## src/rtl/hamming_decoder_serial_if.sv

```systemverilog
// Codeword-in / corrected-data-out bundle for the Hamming(7,4) serial decoder.
interface hamming_decoder_serial_if;
    logic       write;
    logic [6:0] data_inp;
    logic       ready;
    logic [3:0] data_out;
    logic [2:0] syndrome;
    logic       err_corrected;
    logic       data_outp;
    logic       valid;

    // Codeword source side
    modport master (
        output write, data_inp,
        input  ready, data_out, syndrome, err_corrected, data_outp, valid
    );

    // Decoder side
    modport slave (
        input  write, data_inp,
        output ready, data_out, syndrome, err_corrected, data_outp, valid
    );
endinterface

```

## src/rtl/hamming_decoder_serial.sv

```systemverilog
// Hamming(7,4) receiver: captures a codeword, corrects a single-bit error,
// presents the nibble in parallel and shifts it out serially d1 first.
module hamming_decoder_serial (
    input  logic                      clk,
    input  logic                      reset,
    hamming_decoder_serial_if.slave   bus
);

    typedef enum logic [1:0] {StIdle, StDecode, StShift} state_e;

    state_e     state_q;
    logic [6:0] cw_q;
    logic [2:0] sh_q;
    logic [1:0] cnt_q;
    logic       ready_q;
    logic [3:0] data_out_q;
    logic [2:0] syndrome_q;
    logic       err_q;
    logic       data_outp_q;
    logic       valid_q;

    logic [2:0] syn_d;
    logic [6:0] flip_d;
    logic [6:0] fixed_d;
    logic [3:0] nib_d;

    // Syndrome of the captured word and the single-bit correction it implies
    always_comb begin
        syn_d[0] = cw_q[0] ^ cw_q[2] ^ cw_q[4] ^ cw_q[6];
        syn_d[1] = cw_q[1] ^ cw_q[2] ^ cw_q[5] ^ cw_q[6];
        syn_d[2] = cw_q[3] ^ cw_q[4] ^ cw_q[5] ^ cw_q[6];
        flip_d   = '0;
        if (syn_d != 3'd0) begin
            flip_d[syn_d - 3'd1] = 1'b1;
        end
        fixed_d = cw_q ^ flip_d;
        nib_d   = {fixed_d[6], fixed_d[5], fixed_d[4], fixed_d[2]};
    end

    // Control FSM with all outputs registered
    always_ff @(posedge clk or posedge reset) begin
        if (reset) begin
            state_q     <= StIdle;
            cw_q        <= '0;
            sh_q        <= '0;
            cnt_q       <= '0;
            ready_q     <= 1'b1;
            data_out_q  <= '0;
            syndrome_q  <= '0;
            err_q       <= 1'b0;
            data_outp_q <= 1'b0;
            valid_q     <= 1'b0;
        end else begin
            unique case (state_q)
                StIdle: begin
                    if (bus.write) begin
                        cw_q    <= bus.data_inp;
                        ready_q <= 1'b0;
                        state_q <= StDecode;
                    end
                end
                StDecode: begin
                    data_out_q  <= nib_d;
                    syndrome_q  <= syn_d;
                    err_q       <= |syn_d;
                    // d1 goes out now; d2..d4 wait in the shifter
                    data_outp_q <= nib_d[0];
                    sh_q        <= nib_d[3:1];
                    valid_q     <= 1'b1;
                    cnt_q       <= 2'd0;
                    state_q     <= StShift;
                end
                StShift: begin
                    if (cnt_q == 2'd3) begin
                        valid_q     <= 1'b0;
                        data_outp_q <= 1'b0;
                        ready_q     <= 1'b1;
                        state_q     <= StIdle;
                    end else begin
                        data_outp_q <= sh_q[0];
                        sh_q        <= {1'b0, sh_q[2:1]};
                        cnt_q       <= cnt_q + 2'd1;
                    end
                end
                default: state_q <= StIdle;
            endcase
        end
    end

    assign bus.ready         = ready_q;
    assign bus.data_out      = data_out_q;
    assign bus.syndrome      = syndrome_q;
    assign bus.err_corrected = err_q;
    assign bus.data_outp     = data_outp_q;
    assign bus.valid         = valid_q;

endmodule

```

## src/flat_wrapper.sv

```systemverilog
// flat-port wrapper written by rule: the top's interface ports become plain ports
module hamming_decoder_serial_flat 
  (clk, reset, bus_write, bus_data_inp, bus_ready, bus_data_out, bus_syndrome, bus_err_corrected, bus_data_outp, bus_valid);
  hamming_decoder_serial_if bus_i ();
  input  logic clk;
  input  logic reset;
  input wire logic [$bits(bus_i.write)-1:0] bus_write;
  input wire logic [$bits(bus_i.data_inp)-1:0] bus_data_inp;
  output wire logic [$bits(bus_i.ready)-1:0] bus_ready;
  output wire logic [$bits(bus_i.data_out)-1:0] bus_data_out;
  output wire logic [$bits(bus_i.syndrome)-1:0] bus_syndrome;
  output wire logic [$bits(bus_i.err_corrected)-1:0] bus_err_corrected;
  output wire logic [$bits(bus_i.data_outp)-1:0] bus_data_outp;
  output wire logic [$bits(bus_i.valid)-1:0] bus_valid;
  assign bus_i.write = bus_write;
  assign bus_i.data_inp = bus_data_inp;
  assign bus_ready = bus_i.ready;
  assign bus_data_out = bus_i.data_out;
  assign bus_syndrome = bus_i.syndrome;
  assign bus_err_corrected = bus_i.err_corrected;
  assign bus_data_outp = bus_i.data_outp;
  assign bus_valid = bus_i.valid;
  hamming_decoder_serial u_core (.clk(clk), .reset(reset), .bus(bus_i));
endmodule
```

## config.mk

```make
export PLATFORM = asap7
export DESIGN_NAME = hamming_decoder_serial_flat
export DESIGN_NICKNAME = d
export VERILOG_FILES = /design/src/rtl/hamming_decoder_serial_if.sv /design/src/rtl/hamming_decoder_serial.sv /design/src/flat_wrapper.sv
export SDC_FILE = /design/constraint.sdc
export NUM_CORES = 1
export LEC_CHECK = 0
export ABC_AREA = 1
export BUFFER_PORTS_ARGS = -buffer_cell BUFx2_ASAP7_75t_R
export CAP_MARGIN = 5
export CORE_AREA = 3 3 9.7 9.9
export CORNER = TC
export CTS_BUF_LIST = BUFx8_ASAP7_75t_R
export DETAILED_ROUTE_END_ITERATION = 10
export DIE_AREA = 0 0 12.7 12.9
export GPL_ROUTABILITY_DRIVEN = 0
export PLACE_DENSITY = 0.66
export SYNTH_ARGS = -nofsm -noshare
export SYNTH_HDL_FRONTEND = slang
export SYNTH_SLANG_ARGS = --single-unit
```

## constraint.sdc

```tcl
# times in ps, capacitances in fF
create_clock -name clk -period 436 [get_ports clk]
set_clock_uncertainty 15 [all_clocks]
set_input_delay 21.8 -clock clk [delete_from_list [all_inputs] [get_ports clk]]
set_output_delay 21.8 -clock clk [all_outputs]
set_load 0.5 [all_outputs]
```

Yosys cells after proc, flatten, opt, wreduce, memory -nomap -nowiden
Cells that the tools add are included.
- output and inout bits: 11
- input bits: 10
- register bits after elaboration: 25
- logic and storage cells: 58
- $add $sub $neg: 2
- order comparisons: 2
- eq/ne operators: 6
- bitwise operators: 10
- reduce and logical (&&, ||, !) cells: 11
- muxes and demuxes: 17
- operator list (cell ; count):
    $xor 1x1->1 ; 9
    $reduce_and 2->1 ; 4
    $mux 7 ; 1
    $xor 7x7->7 ; 1
    $mux 2 ; 3
    $pmux 1 s2 ; 3
    $pmux 2 s3 ; 1
    $pmux 3 s2 ; 1
    $mux 1 ; 5
    $eq 2x2->1 const B ; 2
    $lt 3x4->1 const B ; 1
    $ne 2x2->1 const B ; 2
    $pmux 2 s2 ; 1
    $reduce_bool 2->1 ; 2
    $demux 1 s3 ; 1
    $ge 3x1->1 const B ; 1
    $mux 3 ; 1
    $reduce_and 3->1 ; 1
    $reduce_bool 3->1 ; 1
    $reduce_or 3->1 ; 1
    $sub 3x1->3 const B ; 1
    $add 2x1->2 const B ; 1
    $eq 2x1->1 const B ; 1
    $logic_not 2->1 ; 1
    other kinds (2) ; 2

Logic depth before layout (Yosys ltp)
Gate-level depths: netlist (run 1).
- word-level depth: 11
- mapped depth: 8
- depth with buffers taken out: 8

Least setup slack after synthesis (run 1)
No wires, ideal clock.
- path kind: register to register
- from: register u_core.cw_q[2]
- to: register u_core.data_outp_q (netlist: u_core.bus.data_outp)
- data required time: 398.7 ps
- arrival: 232.4 ps
- setup slack: 166.3 ps
- stages on the path, launching flop included: 7
- period minus slack after synthesis: 269.7 ps
- library setup time: 22.3 ps
- buffers on the path: 0
- cells stage by stage: DFFASRHQNx1 XOR2x1 XOR2x2 NOR3x1 OAI21x1 OAI21x1 AOI21x1
- longest elaborated chain between the ends: 11
- elaborated cells on any way between the ends: 16
- classes of those cells: add/sub (1); order compare (2); mux (4); bitwise (7); reduce/logical (2)
- ends and longest elaborated chain (element ; line ; text):
    from (decl) ; hamming_decoder_serial.sv:12 ; logic [6:0] cw_q;
    from (signal assigned) ; hamming_decoder_serial.sv:57 ; cw_q <= bus.data_inp;
    $xor 1x1->1 (on tied branches) (3 in a row) ; hamming_decoder_serial.sv:29, hamming_decoder_serial.sv:30 ;
    $sub 3x1->3 ; hamming_decoder_serial.sv:34 ; flip_d[syn_d - 3'd1] = 1'b1;
    $lt 3x4->1 (not written as such) / $ge 3x1->1 (equally long branches) ; hamming_decoder_serial.sv:34 ;
    $logic_and 1x1->1 (not written as such) ; hamming_decoder_serial.sv:34 ;
    $mux 1 (not written as such) ; hamming_decoder_serial.sv:34 ;
    $demux 1 s3 ; hamming_decoder_serial.sv:34 ;
    $mux 7 ; hamming_decoder_serial.sv:33 ; if (syn_d != 3'd0) begin
    $xor 7x7->7 * ; hamming_decoder_serial.sv:36 ; fixed_d = cw_q ^ flip_d;
    $pmux 1 s2 * ; hamming_decoder_serial.sv:54 ; unique case (state_q)
    to (signal assigned) ; hamming_decoder_serial.sv:67 ; data_outp_q <= nib_d[0];
    to (signal assigned) ; hamming_decoder_serial.sv:80 ; data_outp_q <= sh_q[0];
    to (decl) ; hamming_decoder_serial.sv:19 ; logic data_outp_q;
Mark *: on every way between the ends. The rest lies on a longest branch, timed or not.
A chain may end at the register's enable or synchronous reset.

Worst setup path after layout (run 1)
- from: register u_core.state_q[1]
- to: register u_core.sh_q[1]
- longest elaborated chain between the ends: 3
- elaborated cells on any way between the ends: 6
- classes of those cells: eq/ne (3); mux (1); reduce/logical (2)
- ends and longest elaborated chain (element ; line ; text):
    from (decl) ; hamming_decoder_serial.sv:11 ; state_e state_q;
    from (signal assigned) ; hamming_decoder_serial.sv:43 ; state_q <= StIdle;
    from (signal assigned) ; hamming_decoder_serial.sv:59 ; state_q <= StDecode;
    from (signal assigned) ; hamming_decoder_serial.sv:71 ; state_q <= StShift;
    $eq 2x2->1 / $eq 2x1->1 (equally long branches) ; hamming_decoder_serial.sv:54 ;
    $ne 2x2->1 (no line) / $reduce_bool 2->1 (equally long branches) ; - ;
    $reduce_and 2->1 (no line) ; - ;
    to (signal assigned) ; hamming_decoder_serial.sv:68 ; sh_q <= nib_d[3:1];
    to (signal assigned) ; hamming_decoder_serial.sv:81 ; sh_q <= {1'b0, sh_q[2:1]};
    to (decl) ; hamming_decoder_serial.sv:13 ; logic [2:0] sh_q;
Several ways; a longest one is shown, not always the timed one.

==> impl_metrics.csv, run 1 <==
group,metric,value,unit
critical_path,crit_start,"u_core.state_q[1]",
route,vias,1216,
timing,maxSlewViolCount,0,
timing,period_minus_slack,307,ps
timing,grt_setup_unrepaired,"no",
critical_path,critPathTopFamily,"simple AND/OR/NAND/NOR gates",
critical_path,r2r_slack,129,ps
critical_path,path_depth,7,
clocking,insertion_delay,46,ps
route,avgViaCountPerCell,5.13,
yosys,synth_ff_type,"DFFASRHQNx1",
placed_design,dp_hpwl,274,um
global_routing,grt_pass1_vias,1194,
global_routing,track_usage,2.66,%
floorplanning,die_area,164,um^2
critical_path,worstPathRequired,451,ps
critical_path,worstSetupEndpointType,"register",
yosys,postSynthCellCount,131,
placed_design,portBuffers,20,
critical_path,critical_path_buf_inv_count,3,
critical_path,critical_path_class,"register to register",
cells_and_area,areaGrowthSynthToFinish,26.3,%
critical_path,cp_cell_sequence,"INVx1 -> NOR2x1 -> INVx2 -> AND2x2 -> INVx2 -> OR2x2 -> OAI21x1",
clocking,cts.sinks,25,
route,route.detailed.drc,0,
clocking,cts.clk_slew.worst_paths,17,ps
cells_and_area,drive_above_1_share,29.1,%
timing,max_freq,3.26,GHz
yosys,avgSynthCellArea,0.150,um^2
floorplanning,core-area,43.0,um^2
critical_path,r2r_end,"u_core.sh_q[1]",
yosys,synth_area,19.6,um^2
global_routing,grt_pass1_wl,564,um
status,outcome,"finished clean",
clocking,cts.root.buffer_cell,"BUFx8",
timing,hold_viol,0,
critical_path,critical_path.max_fanout,12,
yosys,ys_warn_count,1,
yosys,yosysSeqAreaShare,48.4,%
yosys,ys_types,26,
critical_path,cp_slowest_cell,"DFFASRHQNx1",
route,ant_nets,0,
critical_path,reg2reg_depth,7,
floorplanning,num_rows,24,
floorplanning,initial_core_util,45.5,%
timing,setup_viol,0,
cells_and_area,final_cells,237,
route,drt-total-wl,342,um
clocking,cts_buffer_depth,2,
route,routedWlPerCell,1.44,um
critical_path,cp-endpoint,"u_core.sh_q[1]",
yosys,synth-seq-cells,25,
clocking,cts_resized,0,
yosys,async_flop_share,100,%
timing,worst_pin_slew,216,ps
floorplanning,die_h,12.9,um
critical_path,slowest_delay,73,ps
clocking,cts_buffers,3,
cells_and_area,diodes,0,
route,first_iter_violations,36,
critical_path,start_kind,"register",
cells_and_area,fin_nets,200,
critical_path,reg2reg_from,"u_core.state_q[1]",
timing,relSlewSlack,32.6,%
timing,fin_crit_sh,70.5,%
floorplanning,io_pins,21,
floorplanning,die_x,12.7,um
timing,final.setup.tns,0,ps
clocking,cts_max_level,1,
global_routing,grt_remaining_overflow,0,
clocking,cts_tree,"done",
route,drtPass1Iterations,2,
critical_path,worstPathArrival,322,ps
hold_path,hp-class,"input port to asynchronous set/reset pin",
placed_design,dp.cells,219,
critical_path,path_common_cell,"INVx2",
job,cap_violations,0,
global_routing,grt_max_degree,26,
## worst min-delay path by stage
stage,cells past startpoint,to,start,slack (ps)
after floorplan,1,u_core.cw_q[4],bus_data_inp[4],15
after global routing,4,u_core.cw_q[6],bus_data_inp[6],13
after global placement,2,u_core.cw_q[4],bus_data_inp[4],32
final,2,u_core.bus.valid,reset,11
after CTS,2,u_core.bus.valid,reset,12
after detailed placement,2,u_core.cw_q[5],bus_data_inp[5],32
## placed cells by master, fill, tap and decap left out, drive strengths merged
cell	synthesis	routed
AND2	2	2
AND3	4	4
AO21	18	18
AO22	1	1
AOI21	7	7
AOI22	1	1
BUF	4	37
DFFASRHQN	25	25
INV	22	23
NAND2	2	2
NOR2	17	17
NOR3	1	1
OA22	1	1
OAI21	6	6
OR2	3	3
OR3	1	1
OR4	2	2
TIEHI	1	25
XNOR2	3	3
XOR2	10	10
## layer usage
metal,global-route usage [%],up-vias,wire (um)
M4,1.67,16,36
M6,0,0,0
M7,0,-,0
M1,-,497,-
M2,5.17,661,128
M3,4.98,40,160
M5,1.23,2,17
## cells by family after synthesis
| kind of cell | share of synthesized area, % |
|---|---|
| buffers and inverters | 6.99 |
| XOR/XNOR | 11.1 |
| other | 0.223 |
| AO/OA/AOI/OAI | 17.9 |
| flip-flops | 48.4 |
| AND/OR/NAND/NOR | 15.4 |
## cell usage after synthesis, types with 3 or more instances
cell type    number  area share [%]
DFFASRHQNx1      25              48
BUFx2             3             1.1
INVx2             3            0.89
OR2x2             3             1.3
XOR2x1            4             3.6
AOI21x1           7             4.2
XOR2x2            6             4.9
INVx1            19             4.2
AND3x1            4             1.8
OAI21x1           6             3.6
AO21x1           18             8.0
NOR2x1           16             7.1
## per-stage QoR
stage	area (um^2)	worst slack, ps	hold slack (ps)	utilization (%)
after detailed placement	23.1	127	31.8	53.8
after global routing	24.7	119	13.3	57.5
after CTS	24.7	129	12.1	57.5
final	24.7	129	10.9	57.5
after global placement	23.1	131	31.5	53.8
after floorplan	20.6	166	14.7	-
## area by class of cell
cell class | count | area, um^2
multi-input cells | 79 | 8.70
clock buffers | 3 | 0.525
clock inverters | 1 | 0.0583
inverters | 22 | 1.01
well taps | 48 | 1.40
fillers | 236 | 18.3
repair buffers | 34 | 2.48
flip-flops and latches | 25 | 9.48
tie cells | 25 | 1.09
## state kept, by name (all words and copies together) (netlist names)
| signal | flops |
|---|---|
| u_core.sh_q | 3 |
| u_core.cw_q | 7 |
| u_core.bus.data_out | 4 |
| u_core.bus.valid | 1 |
| u_core.bus.data_outp | 1 |
| u_core.bus.ready | 1 |
| u_core.cnt_q | 2 |
| u_core.state_q | 2 |
| u_core.bus.syndrome | 3 |
| u_core.bus.err_corrected | 1 |
## timing repair
action / 4_1_cts / 5_1_grt
endpoints found under the setup margin: 0 / 0
setup buffers: 0 / 0
hold buffers: 14 / 0
hold endpoints to repair: 7 / 0
Power of run 1 is left out: the tool's default activity adds up to more than one toggle a clock period on the data nets, which glitch-free logic cannot reach.
==> run 2, diff against run 1 <==
==> constraint.sdc (replaced) <==
# times in ps, capacitances in fF
create_clock -name clk -period 290 [get_ports clk]
set_clock_uncertainty 15 [all_clocks]
set_input_delay 14.5 -clock clk [delete_from_list [all_inputs] [get_ports clk]]
set_output_delay 14.5 -clock clk [all_outputs]
set_load 0.5 [all_outputs]
==> impl_metrics.csv, run 2 (synthesized netlist as in run 1, its figures left out) <==
group,metric,value,unit
status,outcome,"finished clean",
timing,worst_pin_slew,142,ps
global_routing,m4_usage,1.72,%
placed_design,dp_hpwl,290,um
critical_path,critical_path_buf_inv_count,0,
clocking,postCtsSetupRepairBufs,0,
critical_path,cp_cell_sequence,"XNOR2x2 -> XOR2x2 -> NOR3x1 -> OAI21x1 -> OA22x2",
cells_and_area,drive_above_1_share,31.8,%
critical_path,worstPathRequired,305,ps
global_routing,track_usage,2.72,%
cells_and_area,largest_reg_flops,7,
route,wl_m2,123,um
timing,maxSlewViolCount,0,
global_routing,grt_remaining_overflow,0,
route,drt-total-wl,356,um
critical_path,cp_slowest_cell,"DFFASRHQNx1",
hold_path,hp-class,"input port to register",
timing,period_minus_slack,274,ps
global_routing,grt_pass1_wl,579,um
cells_and_area,mostFrequentLayoutCells,"BUFx2, DFFASRHQNx1, TIEHIx1",
placed_design,dpl_cell_area,23.8,um^2
clocking,cts_buffers,3,
timing,relSlewSlack,55.7,%
critical_path,critical_path.max_fanout,5,
clocking,cts_tree,"done",
critical_path,critical_path_class,"register to register",
clocking,cts.sinks,25,
global_routing,use_m2,5.10,%
route,m4WireLength,43,um
timing,setup_viol,0,
clocking,cts_resized,0,
critical_path,worstPathArrival,289,ps
cells_and_area,fillers,236,
route,drtPass1Iterations,4,
cells_and_area,diodes,0,
floorplanning,die_x,12.7,um
timing,max_freq,3.65,GHz
floorplanning,die_area,164,um^2
route,wl_m3,171,um
timing,hold_slack,6.31,ps
route,avgViaCountPerCell,5.26,
floorplanning,initial_core_util,45.5,%
clocking,cts_max_level,1,
floorplanning,io_pins,21,
critical_path,worstSetupEndpointType,"register",
timing,final.setup.tns,0,ps
cells_and_area,top_register,"u_core.cw_q",
clocking,insertion_delay,46,ps
critical_path,start_kind,"register",
global_routing,grtUsagem3,5.39,%
cells_and_area,areaGrowthSynthToFinish,30.1,%
route,vias,1294,
cells_and_area,final_core_util,59.2,%
floorplanning,core-area,43.0,um^2
route,routedWlPerCell,1.45,um
cells_and_area,fin_nets,209,
clocking,cts.clk_slew.worst_paths,18,ps
timing,hold_viol,0,
cells_and_area,fin_area,25.5,um^2
global_routing,grt_pass1_vias,1232,
floorplanning,num_rows,24,
critical_path,slowest_delay,84,ps
critical_path,critPathTopFamily,"XOR/XNOR gates",
timing,fin_crit_sh,94.4,%
placed_design,portBuffers,20,
route,ant_nets,0,
route,first_iter_violations,28,
clocking,cts.root.buffer_cell,"BUFx8",
cells_and_area,layout_commonest_cell,"BUFx2",
timing,grt_setup_unrepaired,"no",
route,route.detailed.drc,0,
global_routing,busiest_layer,"M3",
global_routing,grt_max_degree,17,
clocking,cts_buffer_depth,2,
job,cap_violations,0,
floorplanning,die_h,12.9,um
-- run 2: cell types whose count changed in the layout (fill, tap and decap cells not counted) --
cell   before  now
INVx1      19   20
INVx2       4    3
BUFx3       0    7
BUFx2      34   36
-- run 2: path summary, 6_finish.rpt --
check / start / to / depth (start not counted) / slack, ps
max: u_core.cw_q[6] / u_core.bus.data_out[0] / 5 / 16
min: bus_write / u_core.state_q[0] / 2 / 6
max reg2reg: u_core.cw_q[6] / u_core.bus.data_out[0] / 5 / 16
min reg2reg: u_core.bus.data_out[3] / u_core.bus.data_out[3] / 1 / 42
max in group asynchronous: reset / u_core.bus.data_out[2] / 5 / 172
min in group asynchronous: reset / u_core.bus.syndrome[1] / 4 / 12
-- run 2: final cells by class --
cell class,count,area [um^2],area share [%]
Clock inverter,1,0.0437,0.172
Tap cell,48,1.40,5.49
Inverter,22,1.01,3.95
Multi-Input combinational cell,79,8.70,34.2
Tie cell,25,1.09,4.29
Timing Repair Buffer,43,3.24,12.7
Clock buffer,3,0.525,2.06
Sequential cell,25,9.48,37.2
-- run 2: worst register-to-register path, stage by stage, from the launching register on --
cell and delay, ps:
DFFASRHQNx1 84, XNOR2x2 49, XOR2x2 42, NOR3x1 22, OAI21x1 19, OA22x2 26
-- run 2: through the flow --
step | worst slack, ps | std cells
2_1_floorplan | 20.3 | 155
3_3_place_gp | 17.8 | 226
3_5_place_dp | 13.4 | 226
4_1_cts | 15.4 | 246
5_1_grt | 6.32 | 246
6_report | 16.3 | 246
-- run 2: repair_timing --
item,4_1_cts,5_1_grt
setup endpoints to repair,0,0
endpoints found under the hold margin,19,0
hold buffers,16,0
-- run 2: layer usage --
layer / up-vias / part of all wire [%]
M2: 707 / 35
M1: 511 / -
M5: 0 / 4.5
M3: 62 / 48
M6: 0 / 0
M4: 14 / 12
M7: - / 0
Power of run 2 is left out for the same reason.
==> run 3, diff against run 2 <==
--- a/config.mk
+++ b/config.mk
@@ -5,7 +5,6 @@
 export SDC_FILE = /design/constraint.sdc
 export NUM_CORES = 1
 export LEC_CHECK = 0
-export ABC_AREA = 1
 export BUFFER_PORTS_ARGS = -buffer_cell BUFx2_ASAP7_75t_R
 export CAP_MARGIN = 5
 export CORE_AREA = 3 3 9.7 9.9
@@ -14,7 +13,7 @@
 export DETAILED_ROUTE_END_ITERATION = 10
 export DIE_AREA = 0 0 12.7 12.9
 export GPL_ROUTABILITY_DRIVEN = 0
-export PLACE_DENSITY = 0.66
+export PLACE_DENSITY = 0.65
 export SYNTH_ARGS = -nofsm -noshare
 export SYNTH_HDL_FRONTEND = slang
 export SYNTH_SLANG_ARGS = --single-unit
==> impl_metrics.csv, run 3 <==
group,metric,value,unit
critical_path,cp_cell_sequence,"XNOR2x2 -> XOR2x2 -> AND5x1 -> XNOR2x1 -> OA21x2",
route,drtPass1Iterations,3,
clocking,cts_max_level,1,
timing,maxSlewViolCount,0,
yosys,yosys.area.top_type_share,48.7,%
critical_path,worstPathArrival,297,ps
clocking,cts.sinks,25,
critical_path,slowest_delay,63,ps
floorplanning,initial_core_util,45.2,%
yosys,synthTopCellsByArea,"DFFASRHQNx1, OA21x2, XNOR2x2",
yosys,ys_types,27,
route,avgViaCountPerCell,5.50,
timing,grt_setup_unrepaired,"no",
cells_and_area,layout_commonest_cell,"BUFx2",
clocking,cts_tree,"done",
yosys,postSynthCellCount,128,
pwr,p_per_area,28700,mW/mm^2
timing,hold_viol,0,
floorplanning,die_area,164,um^2
timing,setup_viol,0,
critical_path,cp_slowest_cell,"DFFASRHQNx1",
floorplanning,io_pins,21,
cells_and_area,diodes,0,
yosys,synth.most_common_cell,"DFFASRHQNx1",
critical_path,crit_start,"u_core.cw_q[2]",
global_routing,track_usage,2.65,%
route,vias,1330,
critical_path,start_kind,"register",
timing,relSlewSlack,62.5,%
floorplanning,num_rows,24,
critical_path,critPathTopFamily,"XOR/XNOR gates",
timing,period_minus_slack,283,ps
critical_path,critical_path.max_fanout,6,
floorplanning,die_x,12.7,um
floorplanning,die_h,12.9,um
yosys,synth_top_area_cell,"DFFASRHQNx1",
placed_design,dp.cells,223,
cells_and_area,areaGrowthSynthToFinish,30.0,%
route,first_iter_violations,29,
cells_and_area,drive_above_1_share,41.2,%
cells_and_area,final_core_util,58.8,%
cells_and_area,top_register,"u_core.cw_q",
critical_path,worstSetupEndpointType,"register",
global_routing,grt_pass1_wl,564,um
yosys,async_flop_share,100,%
job,cap_violations,0,
clocking,cts.clk_slew.worst_paths,17,ps
critical_path,reg2reg_from,"u_core.cw_q[2]",
global_routing,grt_pass1_vias,1249,
timing,fin_crit_sh,97.7,%
placed_design,portBuffers,20,
status,outcome,"finished clean",
route,wl_m2,126,um
cells_and_area,mostFrequentLayoutCells,"BUFx2, DFFASRHQNx1, TIEHIx1",
timing,max_freq,3.53,GHz
global_routing,grt_max_degree,15,
critical_path,worstPathRequired,304,ps
route,ant_nets,0,
clocking,insertion_delay,46,ps
yosys,synth_common_cells,"DFFASRHQNx1, INVx1, OA21x2",
floorplanning,core-area,43.0,um^2
cells_and_area,fillers,226,
yosys,synth_area,19.5,um^2
pwr,p_leak,16.2,nW
route,route.detailed.drc,0,
route,m4WireLength,36,um
route,drt-total-wl,356,um
yosys,synth-seq-cells,25,
yosys,avgSynthCellArea,0.152,um^2
global_routing,grt_remaining_overflow,0,
hold_path,hp-class,"input port to register",
yosys,ys_warn_count,1,
pwr,worst_ir_drop_vdd,0.00654,V
critical_path,critical_path_class,"register to register",
hold_path,hp-start,"bus_data_inp[6]",
timing,worst_pin_slew,120,ps
clocking,cts_buffer_depth,2,
yosys,yosysSeqAreaShare,48.7,%
clocking,cts.root.buffer_cell,"BUFx8",
route,routedWlPerCell,1.47,um
yosys,synth_ff_type,"DFFASRHQNx1",
critical_path,critical_path_buf_inv_count,0,
route,highest_layer,"M5",
cells_and_area,final_cells,242,
placed_design,dp_hpwl,295,um
route,wl_m3,178,um
cells_and_area,largest_reg_flops,7,
clocking,cts_buffers,3,
cells_and_area,fin_nets,205,
[run 3: cell count changes in the layout (fill, tap and decap cells not counted), moves of 4 or more]
| cell | before | now |
|---|---|---|
| AO21x1 | 18 | 6 |
| OA21x2 | 0 | 12 |
| NOR2x1 | 16 | 3 |
| NAND2x1 | 2 | 7 |
| XNOR2x2 | 1 | 7 |
| OR3x1 | 1 | 5 |
| AND2x2 | 1 | 7 |
[run 3: what timing repair did]
action                     in CTS  in global routing
hold buffers                   14                  0
setup buffers                   0                  1
resized for setup               0                  0
hold endpoints to repair       20                  0
setup endpoints to repair       0                  3
[run 3: layout make-up]
class / instances / area, um^2 / area share (%)
clock buffer: 3 / 0.525 / 2.07
clock inverter: 1 / 0.0437 / 0.173
inverter: 19 / 0.831 / 3.29
multi-input combinational: 79 / 8.75 / 34.6
sequential: 25 / 9.48 / 37.5
tap: 48 / 1.40 / 5.53
tie: 25 / 1.09 / 4.32
timing repair buffer: 42 / 3.18 / 12.6
[run 3: logic make-up (layout without fill, tap and decap cells)]
group	count (synthesis)	in the layout	synth area share, %
simple gates	32	32	15.3
flops	25	25	48.7
other cells	1	25	0.225
xor+xnor	13	13	10.9
compound gates	34	34	18.8
buf+inv	23	65	6.14
[run 3: worst reg2reg max path, stage delays in order (launching register included)]
cell and delay (ps):
DFFASRHQNx1 63, XNOR2x2 51, XOR2x2 42, AND5x1 45
XNOR2x1 26, OA21x2 24
[run 3: power by group]
group | switching [W] | leakage (nW) | internal (W)
registers | 0.0000351 | 4.50 | 0.000177
logic | 0.000205 | 11.0 | 0.000243
clock network | 0.0000303 | 0.742 | 0.0000360
[run 3: path summary, 6_finish.rpt]
path / to / slack [ps] / cells past startpoint
setup / recovery: u_core.sh_q[0] / 7 / 5
hold / removal: u_core.cw_q[6] / 7 / 4
setup reg to reg: u_core.sh_q[0] / 7 / 5
hold reg to reg: u_core.sh_q[2] / 41 / 1
max in group asynchronous: u_core.bus.syndrome[1] / 171 / 5
min in group asynchronous: u_core.state_q[0] / 12 / 4
[run 3: metal layers]
metal	vias up	global-route usage (%)
M7	-	0
M6	0	0
M5	0	0.889
M4	14	1.41
M3	58	5.44
M2	735	5.14
M1	523	-
[run 3: stage by stage]
stage / hold slack, ps / TNS [ps] / area, um^2 / power (W) / worst slack (ps)
finish: 7.34 / 0 / 25.3 / 0.000727 / 6.60
global route: 7.03 / 0 / 25.3 / 0.000758 / 0.165
CTS: 7.08 / 0 / 25.2 / 0.000729 / 4.20
detailed placement: 27.0 / 0 / 23.6 / 0.000660 / 5.95
global placement: 26.8 / 0 / 23.6 / 0.000653 / 11.3
floorplan: 10.2 / -4.79 / 20.5 / 0.000587 / -2.41
Power figures use the tool's default switching activity.
